The PDK used here is IHP SG13G2 with a modified .lib file: the timing, capacitance and power values were changed, while the .lef, .gds and wire RC files are unchanged. All results below are for the modified .lib, and differ from what the original PDK gives.

`config.mk`:
```
export PLATFORM = ihp-sg13g2
export DESIGN_NAME = clock_divider_prog_flat
export DESIGN_NICKNAME = d
export VERILOG_FILES = /design/src/rtl/clock_divider_pkg.sv /design/src/rtl/clock_divider_if.sv /design/src/rtl/clock_divider_chan.sv /design/src/rtl/clock_divider_prog.sv /design/src/flat_wrapper.sv
export SDC_FILE = /design/constraint.sdc
export NUM_CORES = 1
export LEC_CHECK = 0
export BUFFER_PORTS_ARGS = -buffer_cell sg13g2_buf_2
export CORE_ASPECT_RATIO = 1.4
export CORE_UTILIZATION = 45
export DETAILED_ROUTE_END_ITERATION = 8
export GPL_TIMING_DRIVEN = 0
export LIB_FILES = /design/modified/sg13g2_stdcell_typ_1p20V_25C.lib
export PLACE_DENSITY_LB_ADDON = 0.25
export SETUP_SLACK_MARGIN = 0.15
export SLEW_MARGIN = 25
export SYNTH_ARGS = -nofsm -noshare
export SYNTH_HDL_FRONTEND = slang
export SYNTH_SLANG_ARGS = --single-unit
export TNS_END_PERCENT = 1
```
`constraint.sdc`:
```
create_clock -name i_clk -period 3.15 [get_ports i_clk]
set_clock_uncertainty 0.15 [all_clocks]
set_input_delay 0.1575 -clock i_clk [delete_from_list [all_inputs] [get_ports i_clk]]
set_output_delay 0.1575 -clock i_clk [all_outputs]
set_load 0.01 [all_outputs]
```
`src/rtl/clock_divider_pkg.sv`:
```
// Shared helpers for the multi-channel programmable clock divider.
package clock_divider_pkg;

  // Number of high cycles in one period of ratio r (ceil(r/2)).
  function automatic int unsigned hi_count(input int unsigned r);
    return r - (r / 32'd2);
  endfunction

  function automatic int unsigned ch_width(input int unsigned n);
    return (n <= 32'd1) ? 32'd1 : int'($clog2(n));
  endfunction

  // A ratio of zero is meaningless; treat it as divide-by-one.
  function automatic int unsigned map_ratio(input int unsigned d);
    return (d == 32'd0) ? 32'd1 : d;
  endfunction

endpackage

```
`src/rtl/clock_divider_if.sv`:
```
// Ratio-configuration port of the programmable clock divider.
interface clock_divider_if import clock_divider_pkg::*; #(
  parameter int NUM_CH = 4,
  parameter int DIV_W  = 8
);
  localparam int CH_W = int'(ch_width(unsigned'(NUM_CH)));

  logic              i_cfg_valid;
  logic [CH_W-1:0]   i_cfg_ch;
  logic [DIV_W-1:0]  i_cfg_div;
  logic              o_cfg_ready;
  logic [NUM_CH-1:0] o_cfg_pending;

  modport master (
    output i_cfg_valid, i_cfg_ch, i_cfg_div,
    input  o_cfg_ready, o_cfg_pending
  );

  modport slave (
    input  i_cfg_valid, i_cfg_ch, i_cfg_div,
    output o_cfg_ready, o_cfg_pending
  );
endinterface

```
`src/rtl/clock_divider_chan.sv`:
```
// One divider channel: active/staged ratio, period counter, divided clock and strobe.
module clock_divider_chan import clock_divider_pkg::*; #(
  parameter int DIV_W       = 8,
  parameter int DEFAULT_DIV = 2
) (
  input  logic             i_clk,
  input  logic             i_rst,
  input  logic             i_en,
  input  logic             i_sync,
  input  logic             i_wr,
  input  logic [DIV_W-1:0] i_wr_div,
  output logic             o_pending,
  output logic             o_clk_div,
  output logic             o_strobe
);
  localparam logic [DIV_W-1:0] DEF_R = DIV_W'(DEFAULT_DIV);
  localparam logic [DIV_W-1:0] ONE   = {{(DIV_W-1){1'b0}}, 1'b1};
  localparam logic [DIV_W-1:0] ZERO  = {DIV_W{1'b0}};

  logic [DIV_W-1:0] ratio_r;
  logic [DIV_W-1:0] stage_r;
  logic [DIV_W-1:0] cnt_r;
  logic             pending_r;
  logic             clk_div_r;
  logic             strobe_r;

  logic [DIV_W-1:0] ratio_next_s;
  logic [DIV_W-1:0] hi_s;
  logic [DIV_W-1:0] cnt_inc_s;
  logic             wrap_s;

  // Ratio taking effect at the next wrap/sync, wrap detect and high-phase length
  always_comb begin
    if (pending_r) begin
      ratio_next_s = stage_r;
    end else begin
      ratio_next_s = ratio_r;
    end
    wrap_s    = (cnt_r == (ratio_r - ONE));
    hi_s      = DIV_W'(hi_count(32'(ratio_r)));
    cnt_inc_s = cnt_r + ONE;
  end

  // Channel state: reset > sync > enabled count; a staged write lands after the period logic
  always_ff @(posedge i_clk) begin
    if (i_rst) begin
      ratio_r   <= DEF_R;
      stage_r   <= DEF_R;
      cnt_r     <= DEF_R - ONE;
      pending_r <= 1'b0;
      clk_div_r <= 1'b0;
      strobe_r  <= 1'b0;
    end else begin
      if (i_sync) begin
        ratio_r   <= ratio_next_s;
        cnt_r     <= ratio_next_s - ONE;
        pending_r <= 1'b0;
        clk_div_r <= 1'b0;
        strobe_r  <= 1'b0;
      end else if (i_en) begin
        if (wrap_s) begin
          ratio_r   <= ratio_next_s;
          pending_r <= 1'b0;
          cnt_r     <= ZERO;
          strobe_r  <= 1'b1;
          clk_div_r <= 1'b1;
        end else begin
          cnt_r     <= cnt_inc_s;
          strobe_r  <= 1'b0;
          clk_div_r <= (cnt_inc_s < hi_s);
        end
      end else begin
        strobe_r <= 1'b0;
      end
      // Only accepted while not pending, so it never races the apply above.
      if (i_wr) begin
        stage_r   <= i_wr_div;
        pending_r <= 1'b1;
      end
    end
  end

  assign o_pending = pending_r;
  assign o_clk_div = clk_div_r;
  assign o_strobe  = strobe_r;

endmodule

```
`src/rtl/clock_divider_prog.sv`:
```
// Multi-channel programmable clock divider / clock-enable generator.
module clock_divider_prog import clock_divider_pkg::*; #(
  parameter int NUM_CH      = 4,
  parameter int DIV_W       = 8,
  parameter int DEFAULT_DIV = 2
) (
  input  logic              i_clk,
  input  logic              i_rst,
  input  logic              i_en,
  input  logic              i_sync,
  clock_divider_if.slave    cfg,
  output logic [NUM_CH-1:0] o_clk_div,
  output logic [NUM_CH-1:0] o_strobe
);
  localparam int CH_W  = int'(ch_width(unsigned'(NUM_CH)));
  localparam int PAD_N = 1 << CH_W;

  if (NUM_CH < 1) begin : g_bad_num_ch
    $error("NUM_CH must be at least 1");
  end
  if ((DEFAULT_DIV < 2) || (DEFAULT_DIV > ((2 ** DIV_W) - 1))) begin : g_bad_default
    $error("DEFAULT_DIV must lie in 2 .. 2**DIV_W-1");
  end

  logic [NUM_CH-1:0] pending_s;
  logic [NUM_CH-1:0] wr_s;
  logic [PAD_N-1:0]  pend_pad_s;
  logic [DIV_W-1:0]  wr_div_s;
  logic              ready_s;

  // Ready mux and write decode; unused channel codes read as never-pending
  always_comb begin
    pend_pad_s               = {PAD_N{1'b0}};
    pend_pad_s[NUM_CH-1:0]   = pending_s;
    ready_s                  = ~pend_pad_s[cfg.i_cfg_ch];
    wr_div_s                 = DIV_W'(map_ratio(32'(cfg.i_cfg_div)));
    for (int i = 0; i < NUM_CH; i++) begin
      wr_s[i] = cfg.i_cfg_valid & ready_s & (cfg.i_cfg_ch == CH_W'(i));
    end
  end

  for (genvar g = 0; g < NUM_CH; g++) begin : g_chan
    clock_divider_chan #(
      .DIV_W       (DIV_W),
      .DEFAULT_DIV (DEFAULT_DIV)
    ) u_chan (
      .i_clk     (i_clk),
      .i_rst     (i_rst),
      .i_en      (i_en),
      .i_sync    (i_sync),
      .i_wr      (wr_s[g]),
      .i_wr_div  (wr_div_s),
      .o_pending (pending_s[g]),
      .o_clk_div (o_clk_div[g]),
      .o_strobe  (o_strobe[g])
    );
  end

  assign cfg.o_cfg_ready   = ready_s;
  assign cfg.o_cfg_pending = pending_s;

endmodule

```
`src/flat_wrapper.sv`:
```
// flat-port wrapper written by rule: the top's interface ports become plain ports
module clock_divider_prog_flat import clock_divider_pkg::*;
#(
  parameter int NUM_CH      = 4,
  parameter int DIV_W       = 8,
  parameter int DEFAULT_DIV = 2
)
  (i_clk, i_rst, i_en, i_sync, o_clk_div, o_strobe, cfg_i_cfg_valid, cfg_i_cfg_ch, cfg_i_cfg_div, cfg_o_cfg_ready, cfg_o_cfg_pending);
  clock_divider_if #(.NUM_CH(NUM_CH), .DIV_W(DIV_W)) cfg_i ();
  input  logic i_clk;
  input  logic i_rst;
  input  logic i_en;
  input  logic i_sync;
  output logic [NUM_CH-1:0] o_clk_div;
  output logic [NUM_CH-1:0] o_strobe;
  input wire logic [$bits(cfg_i.i_cfg_valid)-1:0] cfg_i_cfg_valid;
  input wire logic [$bits(cfg_i.i_cfg_ch)-1:0] cfg_i_cfg_ch;
  input wire logic [$bits(cfg_i.i_cfg_div)-1:0] cfg_i_cfg_div;
  output wire logic [$bits(cfg_i.o_cfg_ready)-1:0] cfg_o_cfg_ready;
  output wire logic [$bits(cfg_i.o_cfg_pending)-1:0] cfg_o_cfg_pending;
  assign cfg_i.i_cfg_valid = cfg_i_cfg_valid;
  assign cfg_i.i_cfg_ch = cfg_i_cfg_ch;
  assign cfg_i.i_cfg_div = cfg_i_cfg_div;
  assign cfg_o_cfg_ready = cfg_i.o_cfg_ready;
  assign cfg_o_cfg_pending = cfg_i.o_cfg_pending;
  clock_divider_prog #(.NUM_CH(NUM_CH), .DIV_W(DIV_W), .DEFAULT_DIV(DEFAULT_DIV)) u_core (.i_clk(i_clk), .i_rst(i_rst), .i_en(i_en), .i_sync(i_sync), .cfg(cfg_i), .o_clk_div(o_clk_div), .o_strobe(o_strobe));
endmodule
```
`ihp-sg13g2_excerpts/config.mk`:
```
# Excerpt of ihp-sg13g2/config.mk
# The design's config.mk overrides what is set with ?=.
export DONT_USE_CELLS += \
sg13g2_lgcp_1 \
sg13g2_sighold \
sg13g2_slgcp_1 \
sg13g2_dfrbp_2
export CORE_MARGIN ?= 17.5
export PLACE_DENSITY ?= 0.65
export MIN_ROUTING_LAYER    ?= Metal2
export MAX_ROUTING_LAYER    ?= Metal5
```
`ihp-sg13g2_excerpts/tech.lef`:
```
# Excerpt of ihp-sg13g2/lef/sg13g2_tech.lef
LAYER Metal1
  TYPE ROUTING ;
  DIRECTION HORIZONTAL ;
  PITCH 0.42 ;
  WIDTH 0.16 ;
END Metal1
LAYER Metal2
  TYPE ROUTING ;
  DIRECTION VERTICAL ;
  PITCH 0.48 ;
  WIDTH 0.20 ;
END Metal2
LAYER Metal3
  TYPE ROUTING ;
  DIRECTION HORIZONTAL ;
  PITCH 0.42 ;
  WIDTH 0.20 ;
END Metal3
LAYER Metal4
  TYPE ROUTING ;
  DIRECTION VERTICAL ;
  PITCH 0.48 ;
  WIDTH 0.20 ;
END Metal4
LAYER Metal5
  TYPE ROUTING ;
  DIRECTION HORIZONTAL ;
  PITCH 0.42 ;
  WIDTH 0.20 ;
END Metal5
# Excerpt of ihp-sg13g2/lef/sg13g2_stdcell.lef
SITE CoreSite
  CLASS CORE ;
  SIZE 0.48 BY 3.78 ;
END CoreSite
```
`ihp-sg13g2_excerpts/setRC.tcl`:
```
# Excerpt of ihp-sg13g2/setRC.tcl
# Resistance in kohm and capacitance in pF, per um of wire. Final timing uses extracted values instead.
set_layer_rc -layer Metal2 -resistance 2.53519E-03 -capacitance 1.69121E-04
set_layer_rc -layer Metal3 -resistance 1.54329E-03 -capacitance 1.82832E-04
set_layer_rc -layer Metal4 -resistance 6.31424E-04 -capacitance 1.66454E-04
set_layer_rc -layer Metal5 -resistance 6.84051E-04 -capacitance 8.57431E-05
set_wire_rc -signal -resistance 2.07259E-03 -capacitance 1.73072E-04
set_wire_rc -clock -resistance 2.48603E-03 -capacitance 1.44812E-04
```
`ihp-sg13g2_excerpts/modified/cells.lib`:
```
/* Modified .lib (not the original IHP SG13G2 values) */
/* An excerpt, not the whole library; the values are the modified ones that the flow read. It holds,
   for a selection of cell families, the type with the most instances after synthesis of the first
   run. It also covers part of the worst setup path after synthesis of the first run. Some of that
   path's arcs have their delay table, with only the index points near the path's slews and loads.
   Where several tables fit an arc's edges, the slowest sets its delay; tables that set no delay on
   this path are left out. Further tables are examples, with their first few index points only.
   Other cells, attributes and tables are omitted. */
/* /design/modified/sg13g2_stdcell_typ_1p20V_25C.lib (modified) */
library (sg13g2_stdcell_typ_1p20V_25C) {
  delay_model : table_lookup;
  capacitive_load_unit (1,pf);
  leakage_power_unit : "1pW";
  time_unit : "1ns";
  voltage_unit : "1V";
  nom_voltage : 1.2;
  power_lut_template (POWER_7x7ds1) {
    variable_1 : input_transition_time;
    variable_2 : total_output_net_capacitance;
  }
  lu_table_template (TIMING_DELAY_7x7ds1) {
    variable_1 : input_net_transition;
    variable_2 : total_output_net_capacitance;
  }
  power_lut_template (passive_POWER_7x1ds1) {
    variable_1 : input_transition_time;
  }
  cell (sg13g2_a21o_1) {
    area : 12.7008;
    pin (X) {
      direction : "output";
      function : "((A1*A2)+B1)";
      timing () {
        related_pin : "A2";
        timing_sense : positive_unate;
        timing_type : combinational;
        when : "!B1";
        cell_fall (TIMING_DELAY_7x7ds1) {
          index_1 ("0.0186, 0.0966, 0.174");
          index_2 ("0.001, 0.0234");
          values ( \
            "0.151835, 0.2492", \
            "0.199024, 0.297382", \
            "0.231865, 0.332301" \
          );
        }
      }
    }
    pin (A1) {
      direction : "input";
      capacitance : 0.00285346;
      rise_capacitance : 0.00284548;
      fall_capacitance : 0.00286145;
    }
    pin (A2) {
      direction : "input";
      capacitance : 0.00294771;
      rise_capacitance : 0.00299396;
      fall_capacitance : 0.00290144;
    }
    pin (B1) {
      direction : "input";
      capacitance : 0.00276321;
      rise_capacitance : 0.00283076;
      fall_capacitance : 0.00269568;
    }
  }
  cell (sg13g2_a21oi_1) {
    area : 9.072;
    cell_leakage_power : 116.767;
    pin (Y) {
      direction : "output";
      function : "!((A1*A2)+B1)";
      internal_power () {
        related_pin : "B1";
        rise_power (POWER_7x7ds1) {
          index_1 ("0.0186, 0.0966, 0.174");
          index_2 ("0.001, 0.0234, 0.039");
          values ( \
            "0.0020284, 0.00243311, 0.00239577", \
            "0.00197463, 0.00220801, 0.00225145", \
            "0.00211392, 0.00213877, 0.00219259" \
          );
        }
      }
    }
    pin (A1) {
      direction : "input";
      capacitance : 0.00316462;
      rise_capacitance : 0.00313522;
      fall_capacitance : 0.00319402;
    }
    pin (A2) {
      direction : "input";
      capacitance : 0.00320196;
      rise_capacitance : 0.00325061;
      fall_capacitance : 0.00315332;
    }
    pin (B1) {
      direction : "input";
      capacitance : 0.0030222;
      rise_capacitance : 0.00309624;
      fall_capacitance : 0.00294818;
    }
  }
  cell (sg13g2_and2_1) {
    area : 9.072;
    cell_leakage_power : 184.397;
    pin (X) {
      direction : "output";
      function : "(A*B)";
      timing () {
        related_pin : "A";
        timing_sense : positive_unate;
        timing_type : combinational;
        cell_rise (TIMING_DELAY_7x7ds1) {
          index_1 ("0.0186, 0.0966, 0.174");
          index_2 ("0.001, 0.0234, 0.039");
          values ( \
            "0.0828719, 0.168853, 0.223481", \
            "0.123109, 0.210306, 0.26484", \
            "0.149514, 0.237744, 0.29256" \
          );
        }
      }
    }
    pin (A) {
      direction : "input";
      capacitance : 0.00251713;
      rise_capacitance : 0.00251893;
      fall_capacitance : 0.00251533;
    }
    pin (B) {
      direction : "input";
      capacitance : 0.00251076;
      rise_capacitance : 0.0025636;
      fall_capacitance : 0.00245791;
    }
  }
  cell (sg13g2_buf_1) {
    area : 7.2576;
    cell_leakage_power : 81.6346;
    pin (X) {
      direction : "output";
      function : "A";
    }
    pin (A) {
      direction : "input";
      capacitance : 0.00269343;
      rise_capacitance : 0.00272835;
      fall_capacitance : 0.00265852;
    }
  }
  cell (sg13g2_buf_2) {
    area : 9.072;
    pin (X) {
      direction : "output";
      function : "A";
      timing () {
        related_pin : "A";
        timing_sense : positive_unate;
        timing_type : combinational;
        cell_fall (TIMING_DELAY_7x7ds1) {
          index_1 ("0.0186, 0.0966");
          index_2 ("0.001, 0.0468, 0.078");
          values ( \
            "0.0756991, 0.151984, 0.195555", \
            "0.120688, 0.198585, 0.242261" \
          );
        }
      }
    }
    pin (A) {
      direction : "input";
      capacitance : 0.00311692;
      rise_capacitance : 0.00316897;
      fall_capacitance : 0.00306487;
    }
  }
  cell (sg13g2_dfrbpq_1) {
    area : 48.9888;
    cell_leakage_power : 495.201;
    pin (Q) {
      direction : "output";
      function : "IQ";
      timing () {
        related_pin : "CLK";
        timing_sense : non_unate;
        timing_type : rising_edge;
        cell_fall (TIMING_DELAY_7x7ds1) {
          index_1 ("0.0186, 0.0966");
          index_2 ("0.001, 0.0234, 0.039");
          values ( \
            "0.124971, 0.169386, 0.197422", \
            "0.155434, 0.199951, 0.228098" \
          );
        }
      }
    }
    pin (CLK) {
      direction : "input";
      capacitance : 0.00299125;
      rise_capacitance : 0.0032069;
      fall_capacitance : 0.00273967;
      internal_power () {
        rise_power (passive_POWER_7x1ds1) {
          index_1 ("0.0186, 0.0966");
          values ( \
            "0.00751182, 0.00724914" \
          );
        }
      }
    }
    pin (D) {
      direction : "input";
      capacitance : 0.00153319;
      rise_capacitance : 0.00152229;
      fall_capacitance : 0.0015441;
    }
    pin (RESET_B) {
      direction : "input";
      capacitance : 0.00549359;
      rise_capacitance : 0.00550432;
      fall_capacitance : 0.00548465;
    }
    ff (IQ,IQN) {
      clear : "RESET_B'";
      clocked_on : "CLK";
      next_state : "D";
    }
  }
  cell (sg13g2_inv_1) {
    area : 5.4432;
    cell_leakage_power : 52.2927;
    pin (Y) {
      direction : "output";
      function : "!(A)";
      timing () {
        related_pin : "A";
        timing_sense : negative_unate;
        timing_type : combinational;
        cell_rise (TIMING_DELAY_7x7ds1) {
          index_1 ("0.0186, 0.0966");
          index_2 ("0.001, 0.0234");
          values ( \
            "0.0248833, 0.102725", \
            "0.0481984, 0.154129" \
          );
        }
      }
    }
    pin (A) {
      direction : "input";
      capacitance : 0.00372769;
      rise_capacitance : 0.00379496;
      fall_capacitance : 0.00366042;
    }
  }
  cell (sg13g2_mux2_1) {
    area : 18.144;
    cell_leakage_power : 278.363;
    pin (X) {
      direction : "output";
      function : "(!S*A0)+(S*A1)";
      timing () {
        related_pin : "S";
        timing_sense : positive_unate;
        timing_type : combinational;
        when : "(!A0 * A1)";
        cell_fall (TIMING_DELAY_7x7ds1) {
          index_1 ("0.0186, 0.0966, 0.174, 0.3294");
          index_2 ("0.001, 0.0234");
          values ( \
            "0.0963256, 0.154952", \
            "0.123461, 0.18229", \
            "0.143012, 0.203038", \
            "0.173035, 0.23607" \
          );
        }
      }
      timing () {
        related_pin : "S";
        timing_sense : negative_unate;
        timing_type : combinational;
        when : "(A0 * !A1)";
        cell_fall (TIMING_DELAY_7x7ds1) {
          index_1 ("0.0186, 0.0966, 0.174");
          index_2 ("0.001, 0.0234");
          values ( \
            "0.12336, 0.182169", \
            "0.153073, 0.211817", \
            "0.172007, 0.230646" \
          );
        }
      }
    }
    pin (A0) {
      direction : "input";
      capacitance : 0.00266933;
      rise_capacitance : 0.00271009;
      fall_capacitance : 0.00262856;
    }
    pin (A1) {
      direction : "input";
      capacitance : 0.00276923;
      rise_capacitance : 0.00280982;
      fall_capacitance : 0.00272863;
    }
    pin (S) {
      direction : "input";
      capacitance : 0.0048483;
      rise_capacitance : 0.00489273;
      fall_capacitance : 0.00480387;
    }
  }
  cell (sg13g2_nand2_1) {
    area : 7.2576;
    cell_leakage_power : 60.9342;
    pin (Y) {
      direction : "output";
      function : "!(A*B)";
      timing () {
        related_pin : "A";
        timing_sense : negative_unate;
        timing_type : combinational;
        cell_rise (TIMING_DELAY_7x7ds1) {
          index_1 ("0.0186, 0.0966");
          index_2 ("0.001, 0.0234");
          values ( \
            "0.0193103, 0.0738313", \
            "0.0371498, 0.110086" \
          );
        }
      }
      internal_power () {
        related_pin : "B";
        rise_power (POWER_7x7ds1) {
          index_1 ("0.0186, 0.0966");
          index_2 ("0.001, 0.0234, 0.039");
          values ( \
            "0.00168797, 0.00181564, 0.00179428", \
            "0.00155596, 0.00169785, 0.00170234" \
          );
        }
      }
    }
    pin (A) {
      direction : "input";
      capacitance : 0.00398258;
      rise_capacitance : 0.00404014;
      fall_capacitance : 0.00392502;
    }
    pin (B) {
      direction : "input";
      capacitance : 0.00410981;
      rise_capacitance : 0.00427252;
      fall_capacitance : 0.00394708;
    }
  }
  cell (sg13g2_nor2_1) {
    area : 7.2576;
    cell_leakage_power : 62.1926;
    pin (Y) {
      direction : "output";
      function : "!(A+B)";
    }
    pin (A) {
      direction : "input";
      capacitance : 0.00367922;
      rise_capacitance : 0.00364474;
      fall_capacitance : 0.00371371;
    }
    pin (B) {
      direction : "input";
      capacitance : 0.00353206;
      rise_capacitance : 0.00362125;
      fall_capacitance : 0.00344286;
    }
  }
  cell (sg13g2_nor4_1) {
    area : 10.8864;
    pin (Y) {
      direction : "output";
      function : "!(A+B+C+D)";
      timing () {
        related_pin : "D";
        timing_sense : negative_unate;
        timing_type : combinational;
        cell_rise (TIMING_DELAY_7x7ds1) {
          index_1 ("0.0186, 0.0966");
          index_2 ("0.001, 0.0234");
          values ( \
            "0.0755593, 0.361125", \
            "0.101485, 0.38813" \
          );
        }
      }
    }
    pin (A) {
      direction : "input";
      capacitance : 0.00361397;
      rise_capacitance : 0.0035724;
      fall_capacitance : 0.00365552;
    }
    pin (B) {
      direction : "input";
      capacitance : 0.00363363;
      rise_capacitance : 0.00362258;
      fall_capacitance : 0.00364467;
    }
    pin (C) {
      direction : "input";
      capacitance : 0.00359652;
      rise_capacitance : 0.00361327;
      fall_capacitance : 0.00357976;
    }
    pin (D) {
      direction : "input";
      capacitance : 0.00342743;
      rise_capacitance : 0.0035386;
      fall_capacitance : 0.00331628;
    }
  }
  cell (sg13g2_o21ai_1) {
    area : 9.072;
    cell_leakage_power : 124.107;
    pin (Y) {
      direction : "output";
      function : "!((A1+A2)*B1)";
      timing () {
        related_pin : "A1";
        timing_sense : negative_unate;
        timing_type : combinational;
        cell_rise (TIMING_DELAY_7x7ds1) {
          index_1 ("0.0186, 0.0966, 0.174");
          index_2 ("0.001, 0.0234");
          values ( \
            "0.0808782, 0.270589", \
            "0.115371, 0.309799", \
            "0.1378, 0.343356" \
          );
        }
      }
    }
    pin (A1) {
      direction : "input";
      capacitance : 0.00401214;
      rise_capacitance : 0.00412237;
      fall_capacitance : 0.00390191;
    }
    pin (A2) {
      direction : "input";
      capacitance : 0.00397531;
      rise_capacitance : 0.00419777;
      fall_capacitance : 0.00375286;
    }
    pin (B1) {
      direction : "input";
      capacitance : 0.00381946;
      rise_capacitance : 0.00392655;
      fall_capacitance : 0.00371237;
    }
  }
  cell (sg13g2_or2_1) {
    area : 9.072;
    cell_leakage_power : 70.0859;
    pin (X) {
      direction : "output";
      function : "(A+B)";
    }
    pin (A) {
      direction : "input";
      capacitance : 0.00259219;
      rise_capacitance : 0.00258227;
      fall_capacitance : 0.0026021;
    }
    pin (B) {
      direction : "input";
      capacitance : 0.00241198;
      rise_capacitance : 0.00246641;
      fall_capacitance : 0.00235753;
    }
  }
  cell (sg13g2_or4_1) {
    area : 14.5152;
    pin (X) {
      direction : "output";
      function : "(A+B+C+D)";
      timing () {
        related_pin : "A";
        timing_sense : positive_unate;
        timing_type : combinational;
        cell_fall (TIMING_DELAY_7x7ds1) {
          index_1 ("0.0186, 0.0966");
          index_2 ("0.001, 0.0234");
          values ( \
            "0.255265, 0.37441", \
            "0.291139, 0.410255" \
          );
        }
      }
    }
    pin (A) {
      direction : "input";
      capacitance : 0.00271724;
      rise_capacitance : 0.00273107;
      fall_capacitance : 0.00270341;
    }
    pin (B) {
      direction : "input";
      capacitance : 0.00262201;
      rise_capacitance : 0.00265886;
      fall_capacitance : 0.00258516;
    }
    pin (C) {
      direction : "input";
      capacitance : 0.00258761;
      rise_capacitance : 0.00264114;
      fall_capacitance : 0.00253409;
    }
    pin (D) {
      direction : "input";
      capacitance : 0.0025014;
      rise_capacitance : 0.0026109;
      fall_capacitance : 0.00239191;
    }
  }
  cell (sg13g2_tiehi) {
    area : 7.2576;
    cell_leakage_power : 61.5501;
    pin (L_HI) {
      direction : "output";
      function : "1";
    }
  }
  cell (sg13g2_xnor2_1) {
    area : 14.5152;
    cell_leakage_power : 146.075;
    pin (Y) {
      direction : "output";
      function : "!(A^B)";
      timing () {
        related_pin : "A";
        timing_sense : non_unate;
        timing_type : combinational;
        cell_rise (TIMING_DELAY_7x7ds1) {
          index_1 ("0.0186, 0.0966");
          index_2 ("0.001, 0.0234");
          values ( \
            "0.0652753, 0.223698", \
            "0.0983254, 0.2623" \
          );
        }
      }
    }
    pin (A) {
      direction : "input";
      capacitance : 0.00607153;
      rise_capacitance : 0.00610738;
      fall_capacitance : 0.00603569;
    }
    pin (B) {
      direction : "input";
      capacitance : 0.00549537;
      rise_capacitance : 0.00551838;
      fall_capacitance : 0.00547237;
    }
  }
}
```
The following results are with the modified .lib, not the original.
**The excerpt's cells in the synthesized netlist of the first run**

Instances and area:

| cell type | count | total area (um^2) |
|---|---|---|
| a21oi_1 | 127 | 1152.1 |
| nand2_1 | 125 | 907.2 |
| dfrbpq_1 | 108 | 5290.8 |
| buf_1 | 104 | 754.8 |
| o21ai_1 | 98 | 889.1 |
| nor2_1 | 83 | 602.4 |
| xnor2_1 | 53 | 769.3 |
| mux2_1 | 47 | 852.8 |
| inv_1 | 39 | 212.3 |
| and2_1 | 36 | 326.6 |
| buf_2 | 27 | 244.9 |
| a21o_1 | 16 | 203.2 |
| or2_1 | 15 | 136.1 |
| nor4_1 | 10 | 108.9 |
| or4_1 | 9 | 130.6 |
| tiehi | 1 | 7.3 |
| types not in the excerpt (17) | 319 | 3593.6 |
| all cells | 1217 | 16181.9 |

**Slew, load and delay along the worst setup path after synthesis of the first run**

OpenSTA, ideal clock, no wires.

- Path type: reg2reg
- Launch clock arrival: 0.0000 ns

Arc by arc:

| cell type | arc | transitions | slew at the input (ns) | output load (pF) | arc delay (ns) | arrival at the output (ns) |
|---|---|---|---|---|---|---|
| dfrbpq_1 | CLK -> Q | rise -> fall | 0.0000 | 0.0056 | 0.1268 | 0.1268 |
| buf_2 | A -> X | fall -> fall | 0.0224 | 0.0342 | 0.1332 | 0.2601 |
| or3_1 | C -> X | fall -> fall | 0.0791 | 0.0027 | 0.1924 | 0.4525 |
| buf_1 | A -> X | fall -> fall | 0.0462 | 0.0131 | 0.1169 | 0.5694 |
| nor4_1 | D -> Y | fall -> rise | 0.0622 | 0.0049 | 0.1398 | 0.7092 |
| mux2_1 | S -> X | rise -> fall | 0.1562 | 0.0064 | 0.1817 | 0.8909 |
| or4_1 | A -> X | fall -> fall | 0.0403 | 0.0031 | 0.2762 | 1.1671 |
| buf_2 | A -> X | fall -> fall | 0.0586 | 0.0172 | 0.1261 | 1.2932 |
| a21o_1 | A2 -> X | fall -> fall | 0.0499 | 0.0031 | 0.1798 | 1.4730 |
| buf_2 | A -> X | fall -> fall | 0.0431 | 0.0240 | 0.1284 | 1.6014 |
| mux2_1 | S -> X | fall -> fall | 0.0615 | 0.0024 | 0.1148 | 1.7162 |
| or2_1 | B -> X | fall -> fall | 0.0332 | 0.0015 | 0.1282 | 1.8444 |

- Arrival time: 1.8444 ns
- Data required time: 2.9002 ns
- Setup slack: 1.0558 ns

The following results are with the modified .lib, not the original.
==> results of run 1 <==
-- critical path: cells and delay by family (launching register included) --
family	cells	cell delay (ns)
multiplexers	1	0.22
XOR/XNOR	1	0.29
flip-flops	1	0.16
AND/OR/NAND/NOR	2	0.33
buffers and inverters	5	0.89
AO/OA/AOI/OAI	3	0.70
-- flip-flops by register name (all words and copies together), names as in the netlist --
register	flops
u_core.g_chan.u_chan.cnt_r	32
u_core.g_chan.u_chan.o_clk_div	4
u_core.g_chan.u_chan.stage_r	32
u_core.g_chan.u_chan.o_strobe	4
u_core.g_chan.u_chan.o_pending	4
u_core.g_chan.u_chan.ratio_r	32
-- cell usage after synthesis (27+ instances only) --
cell type / instances / area, sq um
sg13g2_a21oi_1: 127 / 1150
sg13g2_xnor2_1: 53 / 769
sg13g2_dfrbpq_1: 108 / 5290
sg13g2_and2_1: 36 / 327
sg13g2_nor2b_1: 33 / 299
sg13g2_inv_1: 39 / 212
sg13g2_nand2_1: 125 / 907
sg13g2_buf_1: 104 / 755
sg13g2_buf_2: 27 / 245
sg13g2_mux2_1: 47 / 853
sg13g2_nand2b_1: 27 / 245
sg13g2_o21ai_1: 98 / 889
sg13g2_nor2_1: 83 / 602
sg13g2_nand3_1: 52 / 472
sg13g2_nor3_1: 55 / 499
-- final cells by class --
cell class	instances	share of cell area, %
buffer	142	6.40
clock buffer	21	4.20
inverter	39	1.14
multi-input combinational	927	50.7
sequential	108	28.3
tie	108	4.19
timing repair buffer	113	5.06
-- repair_timing --
item | 4_1_cts | 5_1_grt
hold buffers | 9 | 0
endpoints found under the hold margin | 30 | 0
endpoints found under the setup margin | 0 | 5
setup buffers | 0 | 1
-- path summary, 6_finish.rpt --
| check | startpoint | cells past startpoint | endpoint |
|---|---|---|---|
| worst max-delay path | u_core.g_chan[3].u_chan.ratio_r[5]$_SDFFE_PP0P_ | 12 | u_core.g_chan[3].u_chan.ratio_r[4]$_SDFFE_PP0P_ |
| worst min-delay path | cfg_i_cfg_ch[0] | 4 | u_core.g_chan[0].u_chan.stage_r[5]$_SDFFE_PP0P_ |
| worst max register to register | u_core.g_chan[3].u_chan.ratio_r[5]$_SDFFE_PP0P_ | 12 | u_core.g_chan[3].u_chan.ratio_r[4]$_SDFFE_PP0P_ |
| worst min register to register | u_core.g_chan[1].u_chan.stage_r[1]$_SDFFE_PP1P_ | 2 | u_core.g_chan[1].u_chan.stage_r[1]$_SDFFE_PP1P_ |
-- cells by family after synthesis --
family | share of synthesized area [%]
AND/OR/NAND/NOR | 28.2
AO/OA/AOI/OAI | 17.9
buffers and inverters | 8.70
flip-flops | 32.7
XOR/XNOR | 6.91
multiplexers | 5.51
other | 0.0449
-- metrics by stage --
stage                     area [sq um]  power (mW)  instances  hold WS, ns  setup slack [ns]
after detailed placement         17700        1.81       1427        0.114             0.192
after global placement           17200        1.78       1347        0.115             0.662
after CTS                        18700        3.25       1457      0.00758             0.176
final                            18700        3.25       1458       0.0274             0.320
after floorplan                  17000        1.65       1324       0.0991              1.06
after global routing             18700        3.37       1458      0.00460             0.114
-- layer usage --
| layer | part of all wire (%) | track usage [%] | vias to the layer above |
|---|---|---|---|
| Metal1 | - | - | 4639 |
| Metal2 | 52 | 29.9 | 4401 |
| Metal3 | 38 | 14.0 | 526 |
| Metal4 | 10 | 0.682 | 8 |
| Metal5 | 0.17 | 0 | - |
-- power by group through the flow --
stage	logic, mW	registers [mW]	clock network [mW]
finish	0.505	1.31	1.43
CTS	0.495	1.31	1.45
global placement	0.455	1.32	0
detailed placement	0.484	1.32	0
global route	0.550	1.31	1.51
floorplan	0.337	1.32	0
==> results.txt, run 1 <==
----------------------------------------------------
[GRT]
  Initial antenna violation count ... 0
  Global-route wire length before repair ... 61.9 mm
  Gr ovfl total ... 0
  Number of global-route vias before repair ... 8636
  Largest net degree at the start of global routing ... 17
  Total global-route track usage ... 10.7%

[Placement]
  IO buf count ... 23
  Final HPWL from detailed placement ... 31.7 mm
  Gpl congestion ... 0.468

[Clocking]
  Longest Clk Path Bufs ... 2
  Root buffer cell ... sg13g2_buf_8
  CTS Buf Count ... 17
  PostCTS Resize Cnt ... 0
  Clock tree from TritonCTS ... built
  Number of clock sinks ... 108
  Clock-pin slew on the worst setup and hold paths ... 0.04 ns
  CTS H-tree depth ... 4
  Later-pin clock latency in the skew report ... 0.42 ns

[Logic synthesis]
  Most frequently used flop master after synthesis ... sg13g2_dfrbpq_1
  Yosys warning count ... 1
  Total standard cell area after synthesis ... 16200 sq um
  Synth cell types ... 33
  Synthesized netlist cell count ... 1217
  Post-synthesis sequential element count ... 108
  Avg Inst Size Synth ... 13.3 sq um
  Sequential share of the synthesized area ... 32.7%

[Drt]
  Count of vias placed by the detailed router ... 9574
  Number of vias per cell ... 6.57
  Number of DRC markers in iteration 0 ... 710
  Number of nets with antenna violations after detailed routing ... 0
  Post-route DRC violation count ... 0
  Routed WL ... 40.7 mm
  Wire length on Metal3 ... 15.4 mm
  DR pass1 iterations ... 4
  Detail Route Metal4 WL ... 4.05 mm
  Detail-routed net length per standard cell ... 27.9 um
  Sum of routed wire segments on Metal2 ... 21.2 mm

[Setup path]
  Worst endpoint data arrival time ... 3.00 ns
  Slowest Stage Delay on Critical Path ... 0.34 ns
  Top fanout value on the critical path ... 8
  Cell Chain, Critical Path ... buf_8 -> buf_1 -> xnor2_1 -> and3_1 -> o21ai_1 -> a221oi_1 -> buf_2 -> nand3_1 -> buf_4 -> buf_1 -> a21oi_2 -> mux2_1
  Most repeated library cell on the critical path ... sg13g2_buf_1
  CP Class ... flip-flop to flip-flop
  Flop2flop setup slack ... 0.32 ns
  Cell with the biggest individual delay on the critical path ... sg13g2_a21oi_2
  Category of the worst setup path launch point ... flip-flop
  Worst path required time ... 3.32 ns
  Nature of the critical path endpoint ... flip-flop

[Power]
  Power density over cell area ... 174 nW/um^2
  Sw Ratio ... 24.4%
  Int Power ... 2.45 mW
  Max rail drop VDD ... 5580 uV
  Register share of total power ... 40.3%
  Switch Pwr ... 0.793 mW
  Combinational power share ... 15.6%
  Static Leakage ... 1130 nW
  Share of total power in the clock network ... 44.2%

[Final layout]
  Area of all sequential standard cells ... 5290 sq um
  Share of the core filled with cells in the final layout ... 53.3%
  Highest-count cells in the layout ignoring fill and taps ... 184 x sg13g2_buf_1, 127 x sg13g2_a21oi_1, 125 x sg13g2_nand2_1
  Area of the multi-input gates ... 9480 sq um
  Growth of design area from synthesis to finish ... 15.5%
  Antenna fix cells ... 0
  Total of fill cells in the finished design ... 2064
  Most frequent standard cell in the layout excluding fill and tap cells ... sg13g2_buf_1
  Number of nets at the end of the flow ... 1471
  Proportion of layout cells with a drive suffix above 1 ... 6.17%

[Floorplan]
  Die height ... 259 um
  Overall die area ... 50600 sq um
  Standard cell core area ... 35000 sq um
  Row count ... 58
  Num ports ... 28
  # Taps ... 0
  Horiz. Die Dim ... 195 um
  Effective utilization at floorplan ... 46.2%

[STA]
  Max_slew headroom ... 72.7%
  Clock period minus worst slack ... 2.83 ns
  Highest clock rate ... 353 MHz
  Measured slew at the worst slew-check pin ... 0.684 ns
  Unrepaired setup endpoints after global routing ... false
  Total count of max-transition violations in the final report ... 0
  Final hold violation count ... 0
  Endpoints failing setup ... 0
  Final period utilization ... 89.8%
  Sum Neg Setup Slack ... 0 ns
  Pins over their fanout limit ... 1

[Status]
  Run status ... complete, but fails checks
  Failing checks ... max-fanout violations

[Hold path]
  Tightest Hold Check Type ... primary input to flip-flop

[Run]
  Max-cap violations ... 0

----------------------------------------------------
(Power assumes the default switching activity.)
==> run 2: changes to the inputs <==
--- a/config.mk
+++ b/config.mk
@@ -6,6 +6,7 @@
 export NUM_CORES = 1
 export LEC_CHECK = 0
 export BUFFER_PORTS_ARGS = -buffer_cell sg13g2_buf_2
+export CAP_MARGIN = 25
 export CORE_ASPECT_RATIO = 1.4
 export CORE_UTILIZATION = 45
 export DETAILED_ROUTE_END_ITERATION = 8
==> constraint.sdc (replaced) <==
create_clock -name i_clk -period 2.43 [get_ports i_clk]
set_clock_uncertainty 0.15 [all_clocks]
set_input_delay 0.243 -clock i_clk [delete_from_list [all_inputs] [get_ports i_clk]]
set_output_delay 0.243 -clock i_clk [all_outputs]
set_load 0.01 [all_outputs]
The following results are with the modified .lib, not the original.
==> results.txt, run 2 (synthesis results as in run 1) <==
----------------------------------------------------
[Drt]
  Routed WL ... 41.4 mm (was 40.7 mm)
  Detail Route Metal4 WL ... 3.93 mm (was 4.05 mm)
  Number of vias per cell ... 6.55 (was 6.57)
  Number of nets with antenna violations after detailed routing ... 0 (unchanged)
  Count of vias placed by the detailed router ... 9713 (was 9574)
  Number of DRC markers in iteration 0 ... 712 (was 710)
  Post-route DRC violation count ... 0 (unchanged)
  DR pass1 iterations ... 5 (was 4)
  Highest Signal Layer ... Metal5 (unchanged)
  Detail-routed net length per standard cell ... 27.9 um (about the same)
  Sum of routed wire segments on Metal2 ... 21.8 mm (was 21.2 mm)
  Wire length on Metal3 ... 15.6 mm (was 15.4 mm)

[Floorplan]
  Overall die area ... 50600 sq um (unchanged)
  Standard cell core area ... 35000 sq um (unchanged)
  # Taps ... 0 (unchanged)
  Effective utilization at floorplan ... 46.2% (unchanged)
  Row count ... 58 (unchanged)
  Num ports ... 28 (unchanged)
  Horiz. Die Dim ... 195 um (unchanged)
  Die height ... 259 um (unchanged)

[STA]
  Total count of max-transition violations in the final report ... 0 (unchanged)
  Pins over their fanout limit ... 1 (unchanged)
  Highest clock rate ... 422 MHz (was 353 MHz)
  Measured slew at the worst slew-check pin ... 0.722 ns (was 0.684 ns)
  Final period utilization ... 97.4% (was 89.8%)
  Final hold violation count ... 0 (unchanged)
  Clock period minus worst slack ... 2.37 ns (was 2.83 ns)
  Endpoints failing setup ... 0 (unchanged)
  Unrepaired setup endpoints after global routing ... true (was false)
  Sum Neg Setup Slack ... 0 ns (unchanged)
  Max_slew headroom ... 71.2% (was 72.7%)

[Placement]
  Gpl congestion ... 0.468 (unchanged)
  Final HPWL from detailed placement ... 31.7 mm (unchanged)
  IO buf count ... 23 (unchanged)
  Placed instance count ... 1427 (unchanged)

[Setup path]
  CP Class ... flip-flop to flip-flop (unchanged)
  Startpoint of the worst register-to-register path ... u_core.g_chan[3].u_chan.ratio_r[3]$_SDFFE_PP0P_ (was u_core.g_chan[3].u_chan.ratio_r[5]$_SDFFE_PP0P_)
  Category of the worst setup path launch point ... flip-flop (unchanged)
  Worst endpoint data arrival time ... 2.54 ns (was 3.00 ns)
  Nature of the critical path endpoint ... flip-flop (unchanged)
  Beginning of the critical path ... u_core.g_chan[3].u_chan.ratio_r[3]$_SDFFE_PP0P_ (was u_core.g_chan[3].u_chan.ratio_r[5]$_SDFFE_PP0P_)
  Top fanout value on the critical path ... 6 (was 8)
  Worst path required time ... 2.60 ns (was 3.32 ns)

[Clocking]
  Clock tree from TritonCTS ... built (unchanged)
  CTS Buf Count ... 17 (unchanged)
  Number of clock sinks ... 108 (unchanged)
  Longest Clk Path Bufs ... 2 (unchanged)
  Later-pin clock latency in the skew report ... 0.42 ns (about the same)
  CTS H-tree depth ... 4 (unchanged)
  Root buffer cell ... sg13g2_buf_8 (unchanged)
  Clock-pin slew on the worst setup and hold paths ... 0.04 ns (about the same)

[GRT]
  Initial antenna violation count ... 0 (unchanged)
  Largest net degree at the start of global routing ... 17 (unchanged)
  Global-route wire length before repair ... 62.5 mm (was 61.9 mm)
  Total global-route track usage ... 10.8% (was 10.7%)
  Number of global-route vias before repair ... 8716 (was 8636)
  Gr ovfl total ... 0 (unchanged)

[Run]
  Max-cap violations ... 0 (unchanged)

[Power]
  Max rail drop VDD ... 7160 uV (was 5580 uV)
  Power density over cell area ... 221 nW/um^2 (was 174 nW/um^2)
  Static Leakage ... 1090 nW (was 1130 nW)

[Final layout]
  Highest-count cells in the layout ignoring fill and taps ... 163 x sg13g2_buf_1, 122 x sg13g2_nand2_1, 112 x sg13g2_a21oi_1 (was 184 x sg13g2_buf_1, 127 x sg13g2_a21oi_1, 125 x sg13g2_nand2_1)
  Number of nets at the end of the flow ... 1495 (was 1471)
  Biggest registers after layout ... u_core.g_chan.u_chan.cnt_r (32), u_core.g_chan.u_chan.ratio_r (32), u_core.g_chan.u_chan.stage_r (32) (unchanged)
  Finished Layout Cells ... 1482 (was 1458)
  Growth of design area from synthesis to finish ... 20.3% (was 15.5%)
  Proportion of layout cells with a drive suffix above 1 ... 11.5% (was 6.17%)
  Most frequent standard cell in the layout excluding fill and tap cells ... sg13g2_buf_1 (unchanged)
  Antenna fix cells ... 0 (unchanged)

[Status]
  Run status ... complete, but fails checks (unchanged)
  Failing checks ... max-fanout violations (unchanged)

[Hold path]
  Beginning of the worst hold path ... i_rst (was cfg_i_cfg_ch[0])
  Tightest Hold Check Type ... primary input to flip-flop (unchanged)

----------------------------------------------------
run 2: cell type report:
cell class	count	area, sq um
plain buffers	141	1320
flip-flops and latches	108	5300
multi-input cells	927	9630
repair buffers	138	1440
fillers	2004	15600
inverters	39	216
clock buffers	21	786
tie cells	108	784
run 2: path summary, 6_finish.rpt:
check                                                    endpoint  slack (ns)  cells after the start
setup reg to reg  u_core.g_chan[3].u_chan.ratio_r[4]$_SDFFE_PP0P_        0.06                     13
hold reg to reg   u_core.g_chan[1].u_chan.stage_r[1]$_SDFFE_PP1P_        0.12                      2
setup / recovery  u_core.g_chan[3].u_chan.ratio_r[4]$_SDFFE_PP0P_        0.06                     13
hold / removal      u_core.g_chan[2].u_chan.cnt_r[1]$_SDFFE_PP0P_        0.07                      4
run 2: worst max-delay path, cell delays in order (launching register included):
cell             delay, ns
sg13g2_dfrbpq_2       0.15
sg13g2_buf_8          0.10
sg13g2_or4_1          0.29
sg13g2_buf_8          0.13
sg13g2_xor2_1         0.11
sg13g2_nand3_1        0.11
sg13g2_a221oi_1       0.27
sg13g2_buf_2          0.19
sg13g2_nand3_1        0.09
sg13g2_buf_4          0.14
sg13g2_buf_16         0.10
sg13g2_a21oi_2        0.11
sg13g2_buf_2          0.17
sg13g2_mux2_1         0.17
run 2: power breakdown:
group	switching, mW	internal [mW]
logic	0.433	0.309
registers	0.0257	1.67
clock network	0.594	1.26
run 2: per-stage QoR:
step / hold WS (ns) / utilization (%) / worst slack (ns) / power [mW] / cell area, sq um
after detailed placement: 0.114 / 50.6 / -0.528 / 2.34 / 17700
after CTS: 0.0253 / 54.0 / 0.0707 / 4.26 / 18900
after global routing: 0.0621 / 55.6 / -0.0544 / 4.45 / 19500
after global placement: 0.115 / 49.0 / -0.143 / 2.30 / 17200
after floorplan: 0.0991 / - / 0.336 / 2.14 / 17000
final: 0.0720 / 55.6 / 0.0627 / 4.29 / 19500
run 2: layer usage:
| metal | up-vias | global-route usage [%] |
|---|---|---|
| Metal1 | 4692 | - |
| Metal2 | 4478 | 30.2 |
| Metal3 | 535 | 14.1 |
| Metal4 | 8 | 0.691 |
| Metal5 | - | 0 |
run 2: timing repair:
item,in CTS,in global routing
hold buffers,7,0
setup buffers,17,11
pin swaps,16,43
setup endpoints to repair,68,71
resized for setup,35,77
cloned,0,0
endpoints found under the hold margin,28,0
==> run 3: changes to the inputs <==
--- a/config.mk
+++ b/config.mk
@@ -8,7 +8,7 @@
 export BUFFER_PORTS_ARGS = -buffer_cell sg13g2_buf_2
 export CAP_MARGIN = 25
 export CORE_ASPECT_RATIO = 1.4
-export CORE_UTILIZATION = 45
+export CORE_UTILIZATION = 58
 export DETAILED_ROUTE_END_ITERATION = 8
 export GPL_TIMING_DRIVEN = 0
 export LIB_FILES = /design/modified/sg13g2_stdcell_typ_1p20V_25C.lib
The following results are with the modified .lib, not the original.
==> results.txt, run 3 (synthesis results as in run 1) <==
----------------------------------------------------
[STA]
  Max_slew headroom ... 70.5% (was 71.2%)
  Endpoints failing setup ... 0 (unchanged)
  Total count of max-transition violations in the final report ... 0 (unchanged)
  Unrepaired setup endpoints after global routing ... true (unchanged)
  Hold_ws ... 0.0742 ns (was 0.0720 ns)
  Sum Neg Setup Slack ... 0 ns (unchanged)
  Pins over their fanout limit ... 1 (unchanged)
  Highest clock rate ... 415 MHz (was 422 MHz)
  Final period utilization ... 99.1% (was 97.4%)
  Setup slack after layout ... 0.0220 ns (was 0.0627 ns)
  Final hold violation count ... 0 (unchanged)
  Measured slew at the worst slew-check pin ... 0.740 ns (was 0.722 ns)
  Clock period minus worst slack ... 2.41 ns (was 2.37 ns)

[Setup path]
  Worst path required time ... 2.59 ns (was 2.60 ns)
  Flop2flop setup slack ... 0.02 ns (was 0.06 ns)
  Category of the worst setup path launch point ... flip-flop (unchanged)
  CP Class ... flip-flop to flip-flop (unchanged)
  Worst endpoint data arrival time ... 2.56 ns (was 2.54 ns)
  Top fanout value on the critical path ... 8 (was 6)
  Path depth of the worst reg2reg path ... 13 (unchanged)
  Startpoint of the worst register-to-register path ... u_core.g_chan[0].u_chan.ratio_r[1]$_SDFFE_PP1P_ (was u_core.g_chan[3].u_chan.ratio_r[3]$_SDFFE_PP0P_)
  Nature of the critical path endpoint ... flip-flop (unchanged)
  R2R Path End ... u_core.g_chan[0].u_chan.cnt_r[1]$_SDFFE_PP0P_ (was u_core.g_chan[3].u_chan.ratio_r[4]$_SDFFE_PP0P_)

[GRT]
  Global-route wire length before repair ... 61.4 mm (was 62.5 mm)
  Largest net degree at the start of global routing ... 17 (unchanged)
  Gr ovfl total ... 0 (unchanged)
  Number of global-route vias before repair ... 8707 (was 8716)
  Total global-route track usage ... 13.1% (was 10.8%)
  Initial antenna violation count ... 0 (unchanged)

[Floorplan]
  # Taps ... 0 (unchanged)
  Die height ... 233 um (was 259 um)
  Row count ... 51 (was 58)
  Num ports ... 28 (unchanged)
  Standard cell core area ... 27100 sq um (was 35000 sq um)
  Effective utilization at floorplan ... 59.7% (was 46.2%)
  Overall die area ... 41000 sq um (was 50600 sq um)
  Horiz. Die Dim ... 176 um (was 195 um)

[Status]
  Run status ... complete, but fails checks (unchanged)
  Failing checks ... max-fanout violations (unchanged)

[Final layout]
  Highest-count cells in the layout ignoring fill and taps ... 161 x sg13g2_buf_1, 123 x sg13g2_nand2_1, 108 x sg13g2_a21oi_1, 108 x sg13g2_tiehi, 105 x sg13g2_dfrbpq_1 (was 163 x sg13g2_buf_1, 122 x sg13g2_nand2_1, 112 x sg13g2_a21oi_1)
  Area of all placed cells without fillers ... 19400 sq um (was 19500 sq um)
  Number of nets at the end of the flow ... 1488 (was 1495)
  Share of the core filled with cells in the final layout ... 71.6% (was 55.6%)
  Most frequent standard cell in the layout excluding fill and tap cells ... sg13g2_buf_1 (unchanged)
  Growth of design area from synthesis to finish ... 20.0% (was 20.3%)
  Finished Layout Cells ... 1475 (was 1482)
  Biggest registers after layout ... u_core.g_chan.u_chan.cnt_r (32), u_core.g_chan.u_chan.ratio_r (32), u_core.g_chan.u_chan.stage_r (32) (unchanged)
  Proportion of layout cells with a drive suffix above 1 ... 11.9% (was 11.5%)
  Antenna fix cells ... 0 (unchanged)

[Placement]
  IO buf count ... 23 (unchanged)
  Final HPWL from detailed placement ... 30.5 mm (was 31.7 mm)
  Gpl congestion ... 0.494 (was 0.468)
  Placed instance count ... 1427 (unchanged)
  Worst setup slack after placement ... -0.488 ns (was -0.528 ns)
  Placed Area ... 17700 sq um (unchanged)

[Drt]
  Number of vias per cell ... 6.70 (was 6.55)
  Detail Route Metal4 WL ... 5.06 mm (was 3.93 mm)
  Detail-routed net length per standard cell ... 27.5 um (was 27.9 um)
  DR pass1 iterations ... 5 (unchanged)
  Wire length on Metal3 ... 15.1 mm (was 15.6 mm)
  Number of DRC markers in iteration 0 ... 945 (was 712)
  Sum of routed wire segments on Metal2 ... 20.2 mm (was 21.8 mm)
  Count of vias placed by the detailed router ... 9886 (was 9713)
  Post-route DRC violation count ... 0 (unchanged)
  Number of nets with antenna violations after detailed routing ... 0 (unchanged)
  Routed WL ... 40.5 mm (was 41.4 mm)
  Highest Signal Layer ... Metal5 (unchanged)

[Power]
  Static Leakage ... 574 nW (was 1090 nW)
  Power density over cell area ... 222 nW/um^2 (was 221 nW/um^2)
  Max rail drop VDD ... 10600 uV (was 7160 uV)
  Final Power ... 4.31 mW (was 4.29 mW)

[Clocking]
  Later-pin clock latency in the skew report ... 0.42 ns (about the same)
  Clock-pin slew on the worst setup and hold paths ... 0.04 ns (about the same)
  Clock tree from TritonCTS ... built (unchanged)
  CTS H-tree depth ... 4 (unchanged)
  CTS Buf Count ... 17 (unchanged)
  Longest Clk Path Bufs ... 2 (unchanged)
  Root buffer cell ... sg13g2_buf_8 (unchanged)
  Number of clock sinks ... 108 (unchanged)

[Hold path]
  Endpoint with the worst hold slack ... u_core.g_chan[2].u_chan.cnt_r[2]$_SDFFE_PP0P_ (was u_core.g_chan[2].u_chan.cnt_r[1]$_SDFFE_PP0P_)
  Worst Hold Depth ... 4 (unchanged)
  Beginning of the worst hold path ... i_rst (unchanged)
  Tightest Hold Check Type ... primary input to flip-flop (unchanged)

[Run]
  Max-cap violations ... 0 (unchanged)

----------------------------------------------------
## run 3: changes by cell type in the layout (fill, tap and decap cells not counted), moves of 2 or more
cell,delta
sg13g2_buf_4,+3
sg13g2_a21oi_1,-4
sg13g2_a21oi_2,+4
sg13g2_nor2_2,+2
sg13g2_nor3_1,-5
sg13g2_buf_8,-5
sg13g2_nor2_1,-2
sg13g2_nor3_2,+5
sg13g2_buf_1,-2
sg13g2_buf_2,-3
## run 3: repair_timing
action                     CTS  global route
hold endpoints to repair    27             0
setup endpoints to repair   67            66
setup buffers               10            10
pin swaps                   15            47
resized for setup           27            88
hold buffers                 7             0
## run 3: worst max path at each step
stage	startpoint	end	slack [ns]	cells past startpoint
3_5_place_dp	u_core.g_chan[3].u_chan.ratio_r[5]$_SDFFE_PP0P_	u_core.g_chan[3].u_chan.ratio_r[1]$_SDFFE_PP1P_	-0.49	11
3_3_place_gp	u_core.g_chan[3].u_chan.ratio_r[3]$_SDFFE_PP0P_	u_core.g_chan[3].u_chan.ratio_r[6]$_SDFFE_PP0P_	0.02	10
5_1_grt	u_core.g_chan[0].u_chan.ratio_r[1]$_SDFFE_PP1P_	u_core.g_chan[0].u_chan.cnt_r[1]$_SDFFE_PP0P_	-0.06	13
4_1_cts	u_core.g_chan[0].u_chan.ratio_r[2]$_SDFFE_PP0P_	u_core.g_chan[0].u_chan.o_pending$_SDFFE_PP0P_	0.08	13
6_report	u_core.g_chan[0].u_chan.ratio_r[1]$_SDFFE_PP1P_	u_core.g_chan[0].u_chan.cnt_r[1]$_SDFFE_PP0P_	0.02	13
2_1_floorplan	u_core.g_chan[2].u_chan.ratio_r[2]$_SDFFE_PP0P_	u_core.g_chan[2].u_chan.ratio_r[1]$_SDFFE_PP1P_	0.34	11
## run 3: critical path: stages, from the launching register on
cell and delay [ns]:
sg13g2_dfrbpq_2 0.16, sg13g2_buf_8 0.10, sg13g2_buf_16 0.10, sg13g2_or4_1 0.29
sg13g2_buf_2 0.15, sg13g2_and3_1 0.14, sg13g2_o21ai_1 0.18, sg13g2_a221oi_1 0.17
sg13g2_buf_2 0.18, sg13g2_a21oi_2 0.20, sg13g2_buf_8 0.18, sg13g2_buf_16 0.10
sg13g2_nand3_1 0.09, sg13g2_a21oi_2 0.11
## run 3: routing by layer
metal | vias to the layer above | track usage (%)
Metal4 | 18 | 1.22
Metal5 | - | 0.130
Metal2 | 4501 | 36.2
Metal3 | 700 | 17.1
Metal1 | 4667 | -
## run 3: layout make-up
type	count	area (sq um)
fill	1357	7690
inverter	39	216
multi-input combinational	927	9690
tie	108	784
timing repair buffer	130	1350
clock buffer	21	786
sequential	108	5300
buffer	142	1290
## run 3: power breakdown
part | switching [mW] | total (mW) | internal [mW]
combinational | 0.439 | 0.747 | 0.309
sequential | 0.0246 | 1.69 | 1.67
clock | 0.605 | 1.87 | 1.26
total | 1.07 | 4.31 | 3.24
